$ cat src/rtl/gshare_bht.sv
// -----------------------------------------------------------------------------
// gshare_bht
//   Global-history (gshare) branch direction predictor. The table holds
//   SATUR_COUNT_W-bit saturating counters, indexed by the PC index bits XORed
//   with the global history register (GHR).
//   Fetch reads a prediction combinationally and speculatively shifts the GHR.
//   Execute trains the table and repairs the GHR on a mispredict.
//
// Ports
//   clk_i             clock
//   arst_i            asynchronous active-high reset
//   stall_fetch_i     freezes every counter and GHR write
//   pred_valid_i      fetch holds a branch this cycle (shifts the GHR)
//   set_index_i       fetch PC index bits
//   bht_pred_taken_o  predicted direction (counter MSB)
//   pred_ghr_o        GHR snapshot used for this prediction
//   bht_update_i      resolved branch present in execute
//   branch_taken_i    resolved direction
//   set_index_exec_i  execute PC index bits
//   update_ghr_i      GHR snapshot carried down the pipe with the branch
//   mispredict_i      direction mispredicted (qualified by bht_update_i)
//
// Handshake: there is no ready/back-pressure signal. pred_valid_i and
// bht_update_i are single-cycle qualifiers; a transfer happens on a clock edge
// where the qualifier is high and stall_fetch_i is low. While stalled, the
// producer keeps the execute inputs stable until the stall drops.
// -----------------------------------------------------------------------------
module gshare_bht #(
   parameter int SET_COUNT     = 32,
   parameter int INDEX_WIDTH   = 5,
   parameter int SATUR_COUNT_W = 2,
   parameter int HIST_W        = 4,
   parameter int RESET_STATE   = 1
) (
   input  logic                   clk_i,
   input  logic                   arst_i,
   input  logic                   stall_fetch_i,
   input  logic                   pred_valid_i,
   input  logic [INDEX_WIDTH-1:0] set_index_i,
   output logic                   bht_pred_taken_o,
   output logic [HIST_W-1:0]      pred_ghr_o,
   input  logic                   bht_update_i,
   input  logic                   branch_taken_i,
   input  logic [INDEX_WIDTH-1:0] set_index_exec_i,
   input  logic [HIST_W-1:0]      update_ghr_i,
   input  logic                   mispredict_i
);

   localparam logic [SATUR_COUNT_W-1:0] CTR_RST = SATUR_COUNT_W'(RESET_STATE);
   localparam logic [SATUR_COUNT_W-1:0] CTR_MAX = '1;

   logic [SATUR_COUNT_W-1:0] ctr_q [SET_COUNT];
   logic [HIST_W-1:0]        ghr_q;
   logic [HIST_W-1:0]        ghr_next;
   logic [INDEX_WIDTH-1:0]   pidx;
   logic [INDEX_WIDTH-1:0]   uidx;
   logic [SATUR_COUNT_W-1:0] ctr_cur;
   logic [SATUR_COUNT_W-1:0] ctr_next;
   logic                     do_train;

   // History is shorter than (or equal to) the index; the cast zero-extends it.
   assign pidx = set_index_i ^ INDEX_WIDTH'(ghr_q);
   assign uidx = set_index_exec_i ^ INDEX_WIDTH'(update_ghr_i);

   // Reads come straight from the registered table, so a same-cycle write to
   // the same entry is only seen on the following cycle.
   assign bht_pred_taken_o = ctr_q[pidx][SATUR_COUNT_W-1];
   assign pred_ghr_o       = ghr_q;

   assign do_train = bht_update_i & ~stall_fetch_i;

   // Saturating increment/decrement; the counter never wraps.
   always_comb begin
      ctr_cur  = ctr_q[uidx];
      ctr_next = ctr_cur;
      if (branch_taken_i) begin
         if (ctr_cur != CTR_MAX) ctr_next = ctr_cur + 1'b1;
      end else begin
         if (ctr_cur != '0) ctr_next = ctr_cur - 1'b1;
      end
   end

   // Repair beats the speculative shift: a mispredict means the fetch-side
   // history is on the wrong path, so any same-cycle shift is thrown away.
   always_comb begin
      ghr_next = ghr_q;
      if (!stall_fetch_i) begin
         if (bht_update_i && mispredict_i) begin
            ghr_next = {update_ghr_i[HIST_W-2:0], branch_taken_i};
         end else if (pred_valid_i) begin
            ghr_next = {ghr_q[HIST_W-2:0], bht_pred_taken_o};
         end
      end
   end

   always_ff @(posedge clk_i or posedge arst_i) begin
      if (arst_i) begin
         ghr_q <= '0;
         for (int i = 0; i < SET_COUNT; i++) begin
            ctr_q[i] <= CTR_RST;
         end
      end else begin
         ghr_q <= ghr_next;
         if (do_train) begin
            ctr_q[uidx] <= ctr_next;
         end
      end
   end

endmodule

$ cat config.mk
export PLATFORM = asap7
export DESIGN_NAME = gshare_bht
export DESIGN_NICKNAME = d
export VERILOG_FILES = /design/src/rtl/gshare_bht.sv
export SDC_FILE = /design/constraint.sdc
export NUM_CORES = 1
export LEC_CHECK = 0
export BUFFER_PORTS_ARGS = -buffer_cell BUFx4_ASAP7_75t_R
export CAP_MARGIN = 20
export CELL_PAD_IN_SITES_DETAIL_PLACEMENT = 0
export CELL_PAD_IN_SITES_GLOBAL_PLACEMENT = 2
export CORE_ASPECT_RATIO = 1.75
export CORE_MARGIN = 0.5
export CORE_UTILIZATION = 40
export CORNER = TC
export DETAILED_ROUTE_END_ITERATION = 8
export GPL_TIMING_DRIVEN = 0
export PLACE_DENSITY_LB_ADDON = 0.1
export SYNTH_ARGS = -nofsm -noshare
export SYNTH_HDL_FRONTEND = slang
export SYNTH_SLANG_ARGS = --single-unit
$ cat constraint.sdc
# times in ps, capacitances in fF
create_clock -name clk_i -period 375 [get_ports clk_i]
set_input_delay 37.5 -clock clk_i [delete_from_list [all_inputs] [get_ports clk_i]]
set_output_delay 37.5 -clock clk_i [all_outputs]
set_load 2 [all_outputs]
$ cat asap7_excerpts/config.mk
# Some lines of asap7/config.mk
# A value set with ?= is a default, which the design's own settings replace.
export DONT_USE_CELLS          = *x1p*_ASAP7* *xp*_ASAP7*
export DONT_USE_CELLS          += SDF* ICG*
export IO_PLACER_H             ?= M4
export IO_PLACER_V             ?= M5
export PLACE_DENSITY ?= 0.60
export MIN_ROUTING_LAYER       ?= M2
export MIN_CLK_ROUTING_LAYER   ?= M4
export MAX_ROUTING_LAYER       ?= M7
$ cat asap7_excerpts/tech.lef
# Some lines of asap7/lef/asap7_tech_1x_201209.lef
LAYER M2
  TYPE ROUTING ;
  DIRECTION HORIZONTAL ;
  WIDTH 0.018 ;
  PITCH 0.045 0.036 ;
END M2
LAYER M3
  TYPE ROUTING ;
  DIRECTION VERTICAL ;
  PITCH 0.036 ;
  WIDTH 0.018 ;
END M3
LAYER M4
  TYPE ROUTING ;
  DIRECTION HORIZONTAL ;
  PITCH 0.048 ;
  WIDTH 0.024 ;
END M4
LAYER M5
  TYPE ROUTING ;
  DIRECTION VERTICAL ;
  PITCH 0.048 ;
  WIDTH 0.024 ;
END M5
LAYER M6
  TYPE ROUTING ;
  DIRECTION HORIZONTAL ;
  PITCH 0.064 ;
  WIDTH 0.032 ;
END M6
LAYER M7
  TYPE ROUTING ;
  DIRECTION VERTICAL ;
  PITCH 0.064 ;
  WIDTH 0.032 ;
  TYPE ROUTING ;
  DIRECTION VERTICAL ;
END M7
# Some lines of asap7/lef/asap7sc7p5t_28_R_1x_220121a.lef
SITE asap7sc7p5t
  CLASS CORE ;
  SIZE 0.054 BY 0.270 ;
END asap7sc7p5t
$ cat asap7_excerpts/setRC.tcl
# Some lines of asap7/setRC.tcl
# kohm/um and fF/um, for estimates until the routed wires are extracted.
set_layer_rc -layer M2 -resistance 4.62311E-02 -capacitance 1.84542E-01
set_layer_rc -layer M3 -resistance 3.63251E-02 -capacitance 1.53955E-01
set_layer_rc -layer M4 -resistance 2.03083E-02 -capacitance 1.89434E-01
set_layer_rc -layer M5 -resistance 1.93005E-02 -capacitance 1.71593E-01
set_layer_rc -layer M6 -resistance 1.18619E-02 -capacitance 1.76146E-01
set_layer_rc -layer M7 -resistance 1.25311E-02 -capacitance 1.47030E-01
set_wire_rc -signal -resistance 3.23151E-02 -capacitance 1.73323E-01
set_wire_rc -clock -resistance 5.13971E-02 -capacitance 1.44549E-01
$ cat asap7_excerpts/cells.lib
/* Excerpt of the cell library that the flow read, with its values unchanged. It holds, for a
   selection of cell families, the type with the most total area after synthesis (run 1). Some cells
   of the worst setup path after layout (run 1) are included. Delay tables are given for some arcs
   of that path, cut to the rows and columns near its slews and loads. Where several tables fit an
   arc's edges, the slowest sets its delay; tables that set no delay on this path are left out. The
   other tables are samples, cut to their first index points. Units and nominal conditions, the same
   in each file, are given once. Everything else is left out. */
/* asap7/lib/NLDM/asap7sc7p5t_OA_RVT_TT_nldm_211120.lib.gz */
library (asap7sc7p5t_OA_RVT_TT_nldm_211120) {
  delay_model : table_lookup;
  capacitive_load_unit (1,ff);
  leakage_power_unit : "1pW";
  time_unit : "1ps";
  voltage_unit : "1V";
  nom_temperature : 25;
  nom_voltage : 0.7;
  operating_conditions (PVT_0P7V_25C) {
    process : 1;
    temperature : 25;
    voltage : 0.7;
  }
  cell (OA21x2_ASAP7_75t_R) {
    area : 0.10206;
    leakage_power () {
      value : 177.822;
    }
    pin (Y) {
      direction : output;
      function : "(A1 * B) + (A2 * B)";
    }
    pin (A1) {
      direction : input;
      capacitance : 0.554684;
    }
    pin (A2) {
      direction : input;
      capacitance : 0.584891;
    }
    pin (B) {
      direction : input;
      capacitance : 0.572654;
    }
  }
}
/* asap7/lib/NLDM/asap7sc7p5t_SEQ_RVT_TT_nldm_220123.lib */
library (asap7sc7p5t_SEQ_RVT_TT_nldm_220123) {
  lu_table_template (delay_template_7x7) {
    variable_1 : input_net_transition;
    variable_2 : total_output_net_capacitance;
  }
  power_lut_template (passive_power_template_7x1) {
    variable_1 : input_transition_time;
  }
  cell (DFFASRHQNx1_ASAP7_75t_R) {
    area : 0.37908;
    leakage_power () {
      value : 288.555;
    }
    pin (QN) {
      direction : output;
      function : "IQN";
      timing () {
        related_pin : "CLK";
        timing_sense : non_unate;
        timing_type : rising_edge;
        cell_fall (delay_template_7x7) {
          index_1 ("10, 20, 40, 80");
          index_2 ("1.44, 2.88, 5.76");
          values ( \
            "59.8579, 68.9454, 82.3745", \
            "63.2169, 72.3062, 85.7377", \
            "68.8819, 77.9739, 91.4094", \
            "77.1001, 86.1947, 99.6339" \
          );
        }
      }
    }
    pin (CLK) {
      direction : input;
      capacitance : 0.462899;
      internal_power () {
        when : "(!D * !RESETN * !SETN * !QN)";
        rise_power (passive_power_template_7x1) {
          index_1 ("5, 10, 20");
          values ( \
            "0.267014, 0.264108, 0.259228" \
          );
        }
      }
    }
    pin (D) {
      direction : input;
      capacitance : 0.561679;
    }
    pin (RESETN) {
      direction : input;
      capacitance : 0.73979;
    }
    pin (SETN) {
      direction : input;
      capacitance : 1.07945;
    }
    ff (IQN,IQNN) {
      clear : "!SETN";
      clocked_on : "CLK";
      next_state : "!D";
      preset : "!RESETN";
    }
  }
}
/* asap7/lib/NLDM/asap7sc7p5t_SIMPLE_RVT_TT_nldm_211120.lib.gz */
library (asap7sc7p5t_SIMPLE_RVT_TT_nldm_211120) {
  lu_table_template (delay_template_7x7_x1) {
    variable_1 : input_net_transition;
    variable_2 : total_output_net_capacitance;
  }
  power_lut_template (power_template_7x7_x1) {
    variable_1 : input_transition_time;
    variable_2 : total_output_net_capacitance;
  }
  cell (AND2x2_ASAP7_75t_R) {
    area : 0.08748;
    leakage_power () {
      value : 149.786;
    }
    pin (Y) {
      direction : output;
      function : "(A * B)";
    }
    pin (A) {
      direction : input;
      capacitance : 0.483326;
    }
    pin (B) {
      direction : input;
      capacitance : 0.526322;
    }
  }
  cell (NAND2x1_ASAP7_75t_R) {
    area : 0.08748;
    leakage_power () {
      value : 91.2355;
    }
    pin (Y) {
      direction : output;
      function : "(!A) + (!B)";
      timing () {
        related_pin : "B";
        timing_sense : negative_unate;
        timing_type : combinational;
        cell_fall (delay_template_7x7_x1) {
          index_1 ("5, 10, 20, 40");
          index_2 ("0.72, 1.44");
          values ( \
            "6.5223, 8.65977", \
            "8.14373, 10.2745", \
            "10.2158, 13.1088", \
            "12.9037, 16.8992" \
          );
        }
      }
      internal_power () {
        related_pin : "B";
        rise_power (power_template_7x7_x1) {
          index_1 ("5, 10, 20");
          index_2 ("0.72, 1.44");
          values ( \
            "0.193895, 0.201608", \
            "0.186267, 0.19231", \
            "0.178721, 0.183319" \
          );
        }
      }
    }
    pin (A) {
      direction : input;
      capacitance : 0.990183;
    }
    pin (B) {
      direction : input;
      capacitance : 0.990331;
    }
  }
  cell (NOR2x1_ASAP7_75t_R) {
    area : 0.08748;
    leakage_power () {
      value : 82.0628;
    }
    pin (Y) {
      direction : output;
      function : "(!A * !B)";
    }
    pin (A) {
      direction : input;
      capacitance : 1.00136;
    }
    pin (B) {
      direction : input;
      capacitance : 1.01718;
    }
  }
  cell (OR3x1_ASAP7_75t_R) {
    area : 0.08748;
    pin (Y) {
      direction : output;
      function : "(A) + (B) + (C)";
      timing () {
        related_pin : "C";
        timing_sense : positive_unate;
        timing_type : combinational;
        cell_fall (delay_template_7x7_x1) {
          index_1 ("10, 20, 40");
          index_2 ("0.72, 1.44, 2.88");
          values ( \
            "29.074, 32.6708, 38.621", \
            "31.1625, 34.7543, 40.6799", \
            "34.8504, 38.4776, 44.4442" \
          );
        }
      }
    }
    pin (A) {
      direction : input;
      capacitance : 0.591509;
    }
    pin (B) {
      direction : input;
      capacitance : 0.553062;
    }
    pin (C) {
      direction : input;
      capacitance : 0.553348;
    }
  }
  cell (XOR2x2_ASAP7_75t_R) {
    area : 0.16038;
    pin (Y) {
      direction : output;
      function : "(A * !B) + (!A * B)";
      timing () {
        related_pin : "A";
        timing_sense : negative_unate;
        timing_type : combinational;
        when : "B";
        cell_rise (delay_template_7x7_x1) {
          index_1 ("20, 40");
          index_2 ("2.88, 5.76, 11.52");
          values ( \
            "40.8184, 47.3287, 59.2474", \
            "46.0374, 52.5525, 64.4496" \
          );
        }
      }
    }
    pin (A) {
      direction : input;
      capacitance : 0.920837;
    }
    pin (B) {
      direction : input;
      capacitance : 0.972031;
    }
  }
}
; ---- After elaboration in Yosys (flattened, before gate mapping)
; Cells that the tools add are included.
[classes]
magnitude_cmp = 3
n_mux = 14
n_bitwise = 6
eq_ne = 1
n_reduce_logical = 5
add_sub_neg = 2
[ops]
columns = op, n
row1 = $bwmux 64, 1
row2 = $bmux 2 s5, 2
row3 = $mux 2, 8
row4 = $ge 6x6->1 const B, 2
row5 = $not 5->6, 2
row6 = $demux 2 s5, 1
row7 = $xor 5x4->5, 2
row8 = $mux 4, 2
row9 = $lt 6x1->1 const B, 1
row10 = $reduce_bool 2->1, 2
row11 = $add 2x1->2 const B, 1
row12 = $logic_and 1x1->1, 2
row13 = $ne 2x2->1 const B, 1
row14 = $reduce_and 2->1, 1
row15 = $sub 2x1->2 const B, 1
row16 = $and 1x1->1, 1
row17 = $not 1->1, 1
[totals]
wordCells = 64
inputBits = 21
ff_bits = 68

; ---- Depth between registers and ports, before layout
; Gate-level depths: netlist (run 1).
[depth]
ltp_word = 9
mapped_depth = 11

; ---- Worst setup path before layout (run 1)
; Ideal clock, no wire load.
[synth_path]
kind = reg-to-reg
startpoint = register ghr_q[1] (netlist: pred_ghr_o[1])
endpoint = register ghr_q[0] (netlist: pred_ghr_o[0])
setup_ps = 8.8
t_arrival_ps = 329.9
synth_period_minus_slack_ps = 338.6
stages_incl_launch_ff = 10
path_slack_ps = 36.4
path_cell_list = DFFASRHQNx1 -> XOR2x2 -> BUFx3 -> NAND2x1 -> OA211x2 -> OR3x1 -> AND4x1 -> OR4x1 -> AO32x1 -> AO22x1
[synth_between]
elab_chain_cells = 7
[synth_rtl]
columns = element, line
row1 = start: declaration, 53  ; logic [HIST_W-1:0] ghr_q;
row2 = start signal: assignment, 103  ; ghr_q <= ghr_next;
row3 = $xor 5x4->5, 62  ; assign pidx = set_index_i ^ INDEX_WIDTH'(ghr_q);
row4 = $not 5->6 (implied by the code), 67  ; assign bht_pred_taken_o = ctr_q[pidx][SATUR_COUNT_W-1];
row5 = $bmux 2 s5, 67
row6 = $mux 2 (implied by the code) (2 in a row), 67
row7 = named net bht_pred_taken_o, 40  ; output logic bht_pred_taken_o,
row8 = $mux 4, 90  ; end else if (pred_valid_i) begin
row9 = $mux 4, 88  ; if (bht_update_i && mispredict_i) begin
; The timed path passes the listed nets, and every way through them passes these cells. The select of a mux whose other input is x is not followed.
; A chain may end at the register's enable or synchronous reset.

; ---- Worst setup path in the final report (run 1)
[layout_path]
startpoint = register ghr_q[1] (netlist: pred_ghr_o[1])
endpoint = output bht_pred_taken_o
[layout_between]
elab_chain_cells = 5
[layout_rtl]
columns = element, line
row1 = $xor 5x4->5, 62
row2 = $not 5->6 (implied by the code), 67
row3 = $bmux 2 s5, 67
row4 = $mux 2 (implied by the code) (2 in a row), 67
row5 = end: declaration, 40
; No other way between the ends. The select of a mux whose other input is x is not followed.

; ---- Cells and area after synthesis (run 1), for the excerpt's cell types
[synth_cell_usage]
columns = cell_type, n, total_area_um2
row1 = DFFASRHQNx1, 68, 25.777
row2 = NAND2x1, 98, 8.573
row3 = OA21x2, 37, 3.776
row4 = NOR2x1, 36, 3.149
row5 = AND2x2, 34, 2.974
row6 = XOR2x2, 7, 1.123
row7 = OR3x1, 12, 1.050
row8 = types not in the excerpt (26), 223, 21.462
row9 = all cells, 515, 67.884

; ---- Cell delays on the worst setup path of the routed design (run 1)
; With extracted wires. A load is pins plus wire; the timer also models wire resistance, so a delay can differ from the table's value at that load.
[layout_launch]
kind = reg-to-output
launch_clk_at_ps = 62.2
[layout_path_arcs]
columns = cell_type, pins, edges, wire_delay_in_ps, in_slew_ps, load_fF, arc_delay_ps
row1 = DFFASRHQNx1, CLK -> QN, rise -> fall, 0.0, 21.4, 1.77, 65.6
row2 = XOR2x2, A -> Y, fall -> rise, 0.2, 30.5, 5.60, 49.4
row3 = BUFx6f, A -> Y, rise -> rise, 0.7, 31.2, 7.82, 26.1
row4 = NAND2x1, B -> Y, rise -> fall, 0.7, 17.0, 0.43, 8.5
row5 = OA211x2, B -> Y, fall -> fall, 0.0, 10.3, 0.66, 34.7
row6 = OR3x1, C -> Y, fall -> fall, 0.1, 12.7, 1.64, 33.9
row7 = AND4x1, A -> Y, fall -> fall, 0.3, 18.7, 0.71, 18.7
row8 = OR4x1, A -> Y, fall -> fall, 0.0, 8.4, 1.93, 38.5
row9 = BUFx4f, A -> Y, fall -> fall, 0.2, 23.1, 2.08, 23.0
[layout_capture]
t_arrival_ps = 363.2
required_time_ps = 337.5
path_slack_ps = -25.7

==> results of run 1 <==
cell type report:
cell class              count  area [um2]  share of cell area
multi-input cells         376        37.0               0.462
flip-flops and latches     68        25.8               0.321
repair buffers             33        3.98              0.0496
well taps                 126        3.67              0.0458
plain buffers              33        3.53              0.0440
tie cells                  68        2.97              0.0371
inverters                  37        1.65              0.0205
clock buffers              12        1.37              0.0171
clock inverters             3       0.248             0.00309
through the flow:
step                      instance area, um2  power [mW]  std cells   util
after floorplan                         70.8       0.669        582      -
after global placement                  76.9       0.736        732  0.463
after detailed placement                77.7       0.740        734  0.468
after CTS                               80.1       0.898        756  0.482
after global routing                    80.2       0.927        756  0.483
final                                   80.2       0.899        756  0.483
registers in the layout, indices dropped and copies added (netlist names):
register    cells
ctr_q          64
pred_ghr_o      4
timing repair:
action                                  in CTS  in global routing
hold buffers                                 2                  0
gates resized for setup                      8                  6
endpoints found under the setup margin       1                  1
hold endpoints to repair                     5                  0
pin swaps                                    4                  8
setup buffers                                4                  0
cloned                                       1                  0
final timing paths:
path	to	slack, ps
worst max-delay path	bht_pred_taken_o	-26
worst min-delay path	ctr_q[58]	17
worst max register to register	pred_ghr_o[0]	14
worst min register to register	ctr_q[59]	71
max in group asynchronous	ctr_q[18]	229
min in group clk_i	pred_ghr_o[2]	28
cell families (layout without fill, tap and decap cells):
group                      count (synthesis)  after routing  share of synthesized area
and+or+nand+nor                          223            223                      0.294
xor gates and xnor gates                  15             15                     0.0357
other                                      1             68                   0.000644
DFF                                       68             68                      0.380
adders and majority gates                  2              2                    0.00387
buffers and inverters                     70            118                     0.0739
AOI/OAI and AO/OA                        136            136                      0.212
cells in the final DEF, fill, tap and decap left out, types with 9 or more instances in the layout:
cell	netlist	layout
OA211x2	28	28
NAND2x1	98	98
OA21x2	37	37
DFFASRHQNx1	68	68
BUFx4	0	32
AND2x2	34	34
AND4x1	18	18
BUFx6f	7	12
TIEHIx1	1	68
BUFx2	19	21
OR3x1	12	12
AO32x1	9	9
INVx1	37	36
AO21x2	29	29
OR2x2	10	10
NOR2x1	36	36
AO21x1	23	23
routing by layer:
layer	GRT usage	wire length, um	up-vias	share of wire
M2	0.225	627	2906	0.36
M6	0	0	0	0
M5	0.0194	19	0	0.011
M4	0.0217	104	23	0.059
M3	0.267	1010	216	0.57
M1	-	-	1892	-
M7	0	0	-	0
cell usage after synthesis (4+ instances only):
cell / count
NAND2x1: 98
DFFASRHQNx1: 68
INVx1: 37
OA21x2: 37
NOR2x1: 36
AND2x2: 34
AO21x2: 29
OA211x2: 28
AO21x1: 23
BUFx2: 19
AND4x1: 18
OR3x1: 12
OR2x2: 10
AO32x1: 9
BUFx6f: 7
OR4x1: 7
XNOR2x2: 7
XOR2x2: 7
AND3x1: 5
AO22x1: 4
BUFx3: 4
worst min-delay path: cells and delay by family:
family / cells / cell delay, ps
buffers and inverters: 4 / 72
power breakdown:
| part | leakage [nW] | switching (mW) | total [mW] | internal [mW] |
|---|---|---|---|---|
| sequential | 12.7 | 0.0604 | 0.352 | 0.292 |
| clock | 1.97 | 0.0804 | 0.150 | 0.0693 |
| combinational | 44.2 | 0.177 | 0.396 | 0.220 |
| total | 58.8 | 0.317 | 0.899 | 0.581 |
==> results.sh, run 1 <==
export IMPL_slowest_stage="DFFASRHQNx1"
export IMPL_status="finished, violations left"
export IMPL_crit_start="pred_ghr_o[1]"
export IMPL_dieArea_um2=198
export IMPL_synth_top_area_frac=0.380
export IMPL_htree_levels=3
export IMPL_startpoint_type="register"
export IMPL_worst_slew_pin_slew_ps=67.4
export IMPL_grt_pass1_wl_um=2670
export IMPL_fin_tns_setup_ps=-25.7
export IMPL_clkSinkCount=68
export IMPL_drt_total_wl_um=1760
export IMPL_drcViolationCount=0
export IMPL_leakage_nw=58.8
export IMPL_relSlewSlack=0.790
export IMPL_via_count=5037
export IMPL_dp_slack_ps=-20.5
export IMPL_rsz0062_at_grt="yes"
export IMPL_num_antenna_cells=0
export IMPL_cts_root_buf="BUFx4"
export IMPL_clockBufferDepth=2
export IMPL_numCtsBuffers=9
export IMPL_critPathRequiredTime_ps=338
export IMPL_vdd_drop_max_mv=3.73
export IMPL_whs_ps=17.4
export IMPL_hpwl_um=1300
export IMPL_crit_type="reg -> out"
export IMPL_synth_area_top_cells="DFFASRHQNx1, NAND2x1, OA21x2"
export IMPL_dr_pass1_iters=4
export IMPL_syn_avg_cell_area_um2=0.132
export IMPL_grt_max_degree=35
export IMPL_drtIter0Drc=130
export IMPL_core_rowCount=63
export IMPL_setup_violations_final=1
export IMPL_timing_critical_path_max_delay_family="simple AND/OR/NAND/NOR gates"
export IMPL_max_stage_delay_ps=66
export IMPL_die_h_um=18.2
export IMPL_ys_seq_elements=68
export IMPL_fin_crit_ps=401
export IMPL_worst_path_buf_inv=2
export IMPL_path_max_fanout=6
export IMPL_fp_dieW_um=10.8
export IMPL_reg2regPathDepth=10
export IMPL_grtUsageTotal=0.111
export IMPL_fin_skew_ps=5.31
export IMPL_cp_arrival_ps=363
export IMPL_start_util=0.408
export IMPL_area_delta_synth_final_pct=18.2
export IMPL_cts_tree="built"
export IMPL_path_depth=8
export IMPL_gp_congestion=0.567
export IMPL_fin_ws_ps=-25.7
export IMPL_p_per_area_nw_per_um2=11200
export IMPL_nFillCells=962
export IMPL_synth_area_leader_cell="DFFASRHQNx1"
export IMPL_hp_class="in -> async"
export IMPL_path_clk_slew_ps=24
export IMPL_fin_crit_sh=1.07
export IMPL_synthFlopType="DFFASRHQNx1"
export IMPL_fmax_mhz=2500
export IMPL_grt_pass1_vias=4735
export IMPL_io_pin_count=26
export IMPL_clk_latency_ps=64
export IMPL_wl_per_cell_um=2.32
export IMPL_hold_viol=0
export IMPL_netlist_area_um2=67.9
export IMPL_core_area_um2=166
export IMPL_async_flop_share=1.00
export IMPL_r2r_start="pred_ghr_o[1]"
export IMPL_nets=647
export IMPL_path_cells="XOR2x2 -> BUFx6f -> NAND2x1 -> OA211x2 -> OR3x1 -> AND4x1 -> OR4x1 -> BUFx4f"
export IMPL_violations="setup timing"
export IMPL_seq_area_frac_synth=0.380
export IMPL_io_buffer_count=24
export IMPL_syn_inst=515
export IMPL_timing_final_max_slew_violations=0
export IMPL_cap_viol_max_count=0
export IMPL_crit_path_end_kind="output pin"
export IMPL_gr_total_overflow=0
export IMPL_synth_distinct_cells=33
export IMPL_vias_per_cell=6.66
export IMPL_drive_gt1_frac=0.376
export IMPL_ys_warn_count=1
export IMPL_final_antenna_net_count=0
No activity file was read; power rests on OpenSTA's default activity.
==> inputs of run 2 (changes only) <==
--- a/config.mk
+++ b/config.mk
@@ -5,7 +5,7 @@
 export SDC_FILE = /design/constraint.sdc
 export NUM_CORES = 1
 export LEC_CHECK = 0
-export BUFFER_PORTS_ARGS = -buffer_cell BUFx4_ASAP7_75t_R
+export BUFFER_PORTS_ARGS = -buffer_cell BUFx2_ASAP7_75t_R
 export CAP_MARGIN = 20
 export CELL_PAD_IN_SITES_DETAIL_PLACEMENT = 0
 export CELL_PAD_IN_SITES_GLOBAL_PLACEMENT = 2
==> results.sh, run 2 (synthesis gave the netlist of run 1 again) <==
export IMPL_r2r_setup_slack_ps=10
export IMPL_gr_total_overflow=0
export IMPL_rsz0062_at_grt="yes"
export IMPL_leakage_nw=57.0
export IMPL_grtUsageTotal=0.111
export IMPL_cp_arrival_ps=371
export IMPL_area_delta_synth_final_pct=16.7
export IMPL_clockBufferDepth=2
export IMPL_status="finished, violations left"
export IMPL_cap_viol_max_count=0
export IMPL_dr_pass1_iters=4
export IMPL_grt_max_degree=29
export IMPL_final_antenna_net_count=0
export IMPL_grt_pass1_wl_um=2630
export IMPL_grt_pass1_vias=4623
export IMPL_clkSinkCount=68
export IMPL_largest_reg_flops=64
export IMPL_path_max_fanout=6
export IMPL_fin_crit_sh=1.09
export IMPL_fin_skew_ps=6.77
export IMPL_hpwl_um=1290
export IMPL_drcViolationCount=0
export IMPL_core_area_um2=166
export IMPL_relSlewSlack=0.804
export IMPL_violations="setup timing"
export IMPL_r2r_start="pred_ghr_o[1]"
export IMPL_vias_per_cell=6.73
export IMPL_numCtsBuffers=9
export IMPL_worst_slew_pin_slew_ps=62.8
export IMPL_io_buffer_count=24
export IMPL_crit_type="reg -> out"
export IMPL_hp_class="in -> async"
export IMPL_timing_rr_end="pred_ghr_o[0]"
export IMPL_io_pin_count=26
export IMPL_cts_root_buf="BUFx4"
export IMPL_nets=646
export IMPL_final_common_cell="NAND2x1"
export IMPL_fp_dieW_um=10.8
export IMPL_dp_cells=734
export IMPL_dieArea_um2=198
export IMPL_critPathRequiredTime_ps=338
export IMPL_vdd_drop_max_mv=3.79
export IMPL_crit_path_end_kind="output pin"
export IMPL_fmax_mhz=2450
export IMPL_gp_congestion=0.590
export IMPL_via_count=5087
export IMPL_drive_gt1_frac=0.376
export IMPL_fin_ws_ps=-33.3
export IMPL_hold_viol=0
export IMPL_num_antenna_cells=0
export IMPL_core_rowCount=63
export IMPL_die_h_um=18.2
export IMPL_timing_final_max_slew_violations=0
export IMPL_drt_total_wl_um=1740
export IMPL_fin_crit_ps=408
export IMPL_cts_tree="built"
export IMPL_path_clk_slew_ps=25
export IMPL_stdcell_count=756
export IMPL_startpoint_type="register"
export IMPL_largest_register="ctr_q"
export IMPL_clk_latency_ps=67
export IMPL_setup_violations_final=1
export IMPL_htree_levels=3
export IMPL_most_common_layout_cells="NAND2x1, DFFASRHQNx1, TIEHIx1, BUFx2, OA21x2"
export IMPL_reg2regPathDepth=10
export IMPL_p_per_area_nw_per_um2=11200
export IMPL_drtIter0Drc=101
export IMPL_wl_per_cell_um=2.30
export IMPL_start_util=0.408
export IMPL_whs_ps=13.9
run 2: metrics by stage:
stage | utilization | TNS (ps) | setup WS (ps) | cell area (um2) | power, mW
5_1_grt | 0.476 | -44.4 | -44.4 | 79.2 | 0.915
3_5_place_dp | 0.463 | -713 | -16.2 | 76.9 | 0.734
3_3_place_gp | 0.459 | -3200 | -84.6 | 76.2 | 0.730
4_1_cts | 0.476 | -38.8 | -38.8 | 79.1 | 0.886
2_1_floorplan | - | 0 | 23.7 | 70.8 | 0.669
6_report | 0.476 | -33.3 | -33.3 | 79.2 | 0.884
run 2: worst max path at each step:
stage / startpoint / end / slack, ps / cells after the start
2_1_floorplan: arst_i / ctr_q[0] / 24 / 1
3_3_place_gp: arst_i / ctr_q[52] / -85 / 2
3_5_place_dp: update_ghr_i[0] / ctr_q[59] / -16 / 10
4_1_cts: pred_ghr_o[1] / bht_pred_taken_o / -39 / 8
5_1_grt: pred_ghr_o[1] / bht_pred_taken_o / -44 / 8
6_report: pred_ghr_o[1] / bht_pred_taken_o / -33 / 8
run 2: worst max-delay path, cell delays in order, from the launching register on:
cell and delay (ps):
DFFASRHQNx1 67, XOR2x2 53, BUFx6f 28, NAND2x1 9, OA211x2 35, OR3x1 34, AND4x1 19, OR4x1 36
BUFx3 23
run 2: power breakdown:
| group | internal, mW | switching, mW |
|---|---|---|
| Combinational | 0.213 | 0.175 |
| Sequential | 0.292 | 0.0602 |
| Clock | 0.0527 | 0.0913 |
run 2: timing repair:
item / CTS / global route
hold buffers: 2 / 0
setup buffers: 3 / 0
resized for setup: 8 / 4
setup endpoints to repair: 1 / 2
pin swaps: 4 / 8
cloned: 1 / 0
endpoints found under the hold margin: 15 / 0
run 2: cell type report:
cell class	instances	area (um2)
sequential	68	25.8
fill	943	87.0
buffer	33	3.53
clock inverter	7	0.627
tap	126	3.67
inverter	37	1.65
multi-input combinational	376	37.0
clock buffer	9	0.919
tie	68	2.97
timing repair buffer	32	3.02
run 2: routing by layer:
layer	up-vias	track usage	wire (um)
M4	23	0.0170	92
M1	1891	-	-
M2	2924	0.235	654
M5	0	0.0252	29
M6	0	0	0
M7	-	0	0
M3	249	0.256	963
==> inputs of run 3 (changes only) <==
--- a/config.mk
+++ b/config.mk
@@ -11,7 +11,7 @@
 export CELL_PAD_IN_SITES_GLOBAL_PLACEMENT = 2
 export CORE_ASPECT_RATIO = 1.75
 export CORE_MARGIN = 0.5
-export CORE_UTILIZATION = 40
+export CORE_UTILIZATION = 45
 export CORNER = TC
 export DETAILED_ROUTE_END_ITERATION = 8
 export GPL_TIMING_DRIVEN = 0
==> constraint.sdc (replaced) <==
# times in ps, capacitances in fF
create_clock -name clk_i -period 470 [get_ports clk_i]
set_input_delay 47 -clock clk_i [delete_from_list [all_inputs] [get_ports clk_i]]
set_output_delay 47 -clock clk_i [all_outputs]
set_load 2 [all_outputs]
==> results.sh, run 3 (synthesis gave the netlist of run 1 again) <==
export IMPL_status="finished, final reports clean"
export IMPL_fin_crit_ps=429
export IMPL_cts_tree="built"
export IMPL_largest_register="ctr_q"
export IMPL_most_common_layout_cells="NAND2x1, DFFASRHQNx1, TIEHIx1, BUFx2, OA21x2"
export IMPL_p_per_area_nw_per_um2=9020
export IMPL_dp_cells=727
export IMPL_numCtsBuffers=9
export IMPL_gr_total_overflow=0
export IMPL_drt_total_wl_um=1710
export IMPL_fin_tns_setup_ps=0
export IMPL_clockPowerShare=0.177
export IMPL_final_antenna_net_count=0
export IMPL_cap_viol_max_count=0
export IMPL_drcViolationCount=0
export IMPL_largest_reg_flops=64
export IMPL_nFillCells=862
export IMPL_clkSinkCount=68
export IMPL_crit_type="reg -> out"
export IMPL_io_pin_count=26
export IMPL_grt_max_degree=39
export IMPL_path_clk_slew_ps=25
export IMPL_core_rowCount=60
export IMPL_io_buffer_count=24
export IMPL_nets=639
export IMPL_combPwrFrac=0.425
export IMPL_cts_root_buf="BUFx4"
export IMPL_startpoint_type="register"
export IMPL_dr_pass1_iters=2
export IMPL_path_max_fanout=10
export IMPL_num_antenna_cells=0
export IMPL_clk_latency_ps=65
export IMPL_grt_pass1_wl_um=2570
export IMPL_hold_viol=0
export IMPL_sequentialPowerShare=0.398
export IMPL_setup_violations_final=0
export IMPL_leakage_nw=56.0
export IMPL_post_cts_resized=0
export IMPL_drtIter0Drc=119
export IMPL_vias_per_cell=6.90
export IMPL_drive_gt1_frac=0.369
export IMPL_switchingPower_mw=0.254
export IMPL_core_area_um2=150
export IMPL_swShare=0.359
export IMPL_die_h_um=17.2
export IMPL_holdBufCountCts=0
export IMPL_dieArea_um2=177
export IMPL_final_common_cell="NAND2x1"
export IMPL_grt_pass1_vias=4687
export IMPL_htree_levels=3
export IMPL_fin_skew_ps=5.44
export IMPL_postCtsSetupRepairBufs=0
export IMPL_relSlewSlack=0.623
export IMPL_via_count=5127
export IMPL_multi_input_area_um2=37.0
export IMPL_hpwl_um=1270
export IMPL_internal_power_mw=0.452
export IMPL_fp_dieW_um=10.3
export IMPL_timing_final_max_slew_violations=0
export IMPL_start_util=0.454
export IMPL_grtUsageTotal=0.118
export IMPL_crit_path_end_kind="output pin"
export IMPL_area_delta_synth_final_pct=15.3
export IMPL_hp_class="in -> async"
export IMPL_wl_per_cell_um=2.30
export IMPL_vdd_drop_max_mv=2.44
export IMPL_stdcell_count=743
export IMPL_fmax_mhz=2330
export IMPL_cp_arrival_ps=382
export IMPL_rsz0062_at_grt="no"
export IMPL_seqCellArea_um2=25.8
export IMPL_worst_slew_pin_slew_ps=121
export IMPL_critPathRequiredTime_ps=423
export IMPL_gp_congestion=0.569
export IMPL_clockBufferDepth=2
export IMPL_fin_crit_sh=0.912
## run 3: through the flow
| step | hold WS (ps) | power [mW] | cell area (um2) | utilization | setup slack, ps |
|---|---|---|---|---|---|
| floorplan | 68.4 | 0.534 | 70.8 | - | 109 |
| CTS | 4.53 | 0.708 | 78.3 | 0.523 | 38.9 |
| global placement | 70.9 | 0.581 | 76.1 | 0.508 | 10.8 |
| global route | 5.50 | 0.729 | 78.3 | 0.523 | 28.0 |
| detailed placement | 71.5 | 0.585 | 76.5 | 0.512 | 73.0 |
| finish | 4.65 | 0.706 | 78.3 | 0.523 | 41.5 |
## run 3: critical path: stages (launching register included)
cell and delay (ps):
DFFASRHQNx1 66, XOR2x2 46, BUFx2 40, NAND2x1 13
OA211x2 36, OR3x1 34, AND4x1 21, OR4x1 36
BUFx2 25
## run 3: cell type report
type / count / share of cell area
Multi-Input combinational cell: 376 / 0.473
Inverter: 37 / 0.0210
Tie cell: 68 / 0.0380
Clock buffer: 12 / 0.0175
Clock inverter: 4 / 0.00484
Timing Repair Buffer: 25 / 0.0279
Sequential cell: 68 / 0.329
Buffer: 33 / 0.0434
Tap cell: 120 / 0.0447
## run 3: routing by layer
metal / track usage / wire length, um / vias to the layer above / share of wire
M1: - / - / 1876 / -
M2: 0.250 / 611 / 2969 / 0.36
M3: 0.275 / 966 / 250 / 0.57
M4: 0.0177 / 96 / 32 / 0.056
M5: 0.0260 / 32 / 0 / 0.019
M6: 0 / 0 / 0 / 0
M7: 0 / 0 / - / 0
## run 3: final timing paths
kind | cells after the start | to | slack (ps) | from
max in group asynchronous | 3 | ctr_q[60] | 351 | arst_i
min in group clk_i | 3 | pred_ghr_o[1] | 32 | update_ghr_i[0]
setup / recovery | 8 | bht_pred_taken_o | 41 | pred_ghr_o[1]
hold / removal | 2 | ctr_q[55] | 5 | arst_i
setup reg to reg | 9 | pred_ghr_o[0] | 111 | pred_ghr_o[1]
hold reg to reg | 2 | ctr_q[59] | 70 | ctr_q[59]
## run 3: power groups by stage
stage	clock [mW]	sequential (mW)	combinational, mW
6_report	0.125	0.281	0.300
5_1_grt	0.132	0.284	0.313
4_1_cts	0.127	0.281	0.300
3_5_place_dp	0	0.286	0.298
3_3_place_gp	0	0.287	0.294
2_1_floorplan	0	0.278	0.257
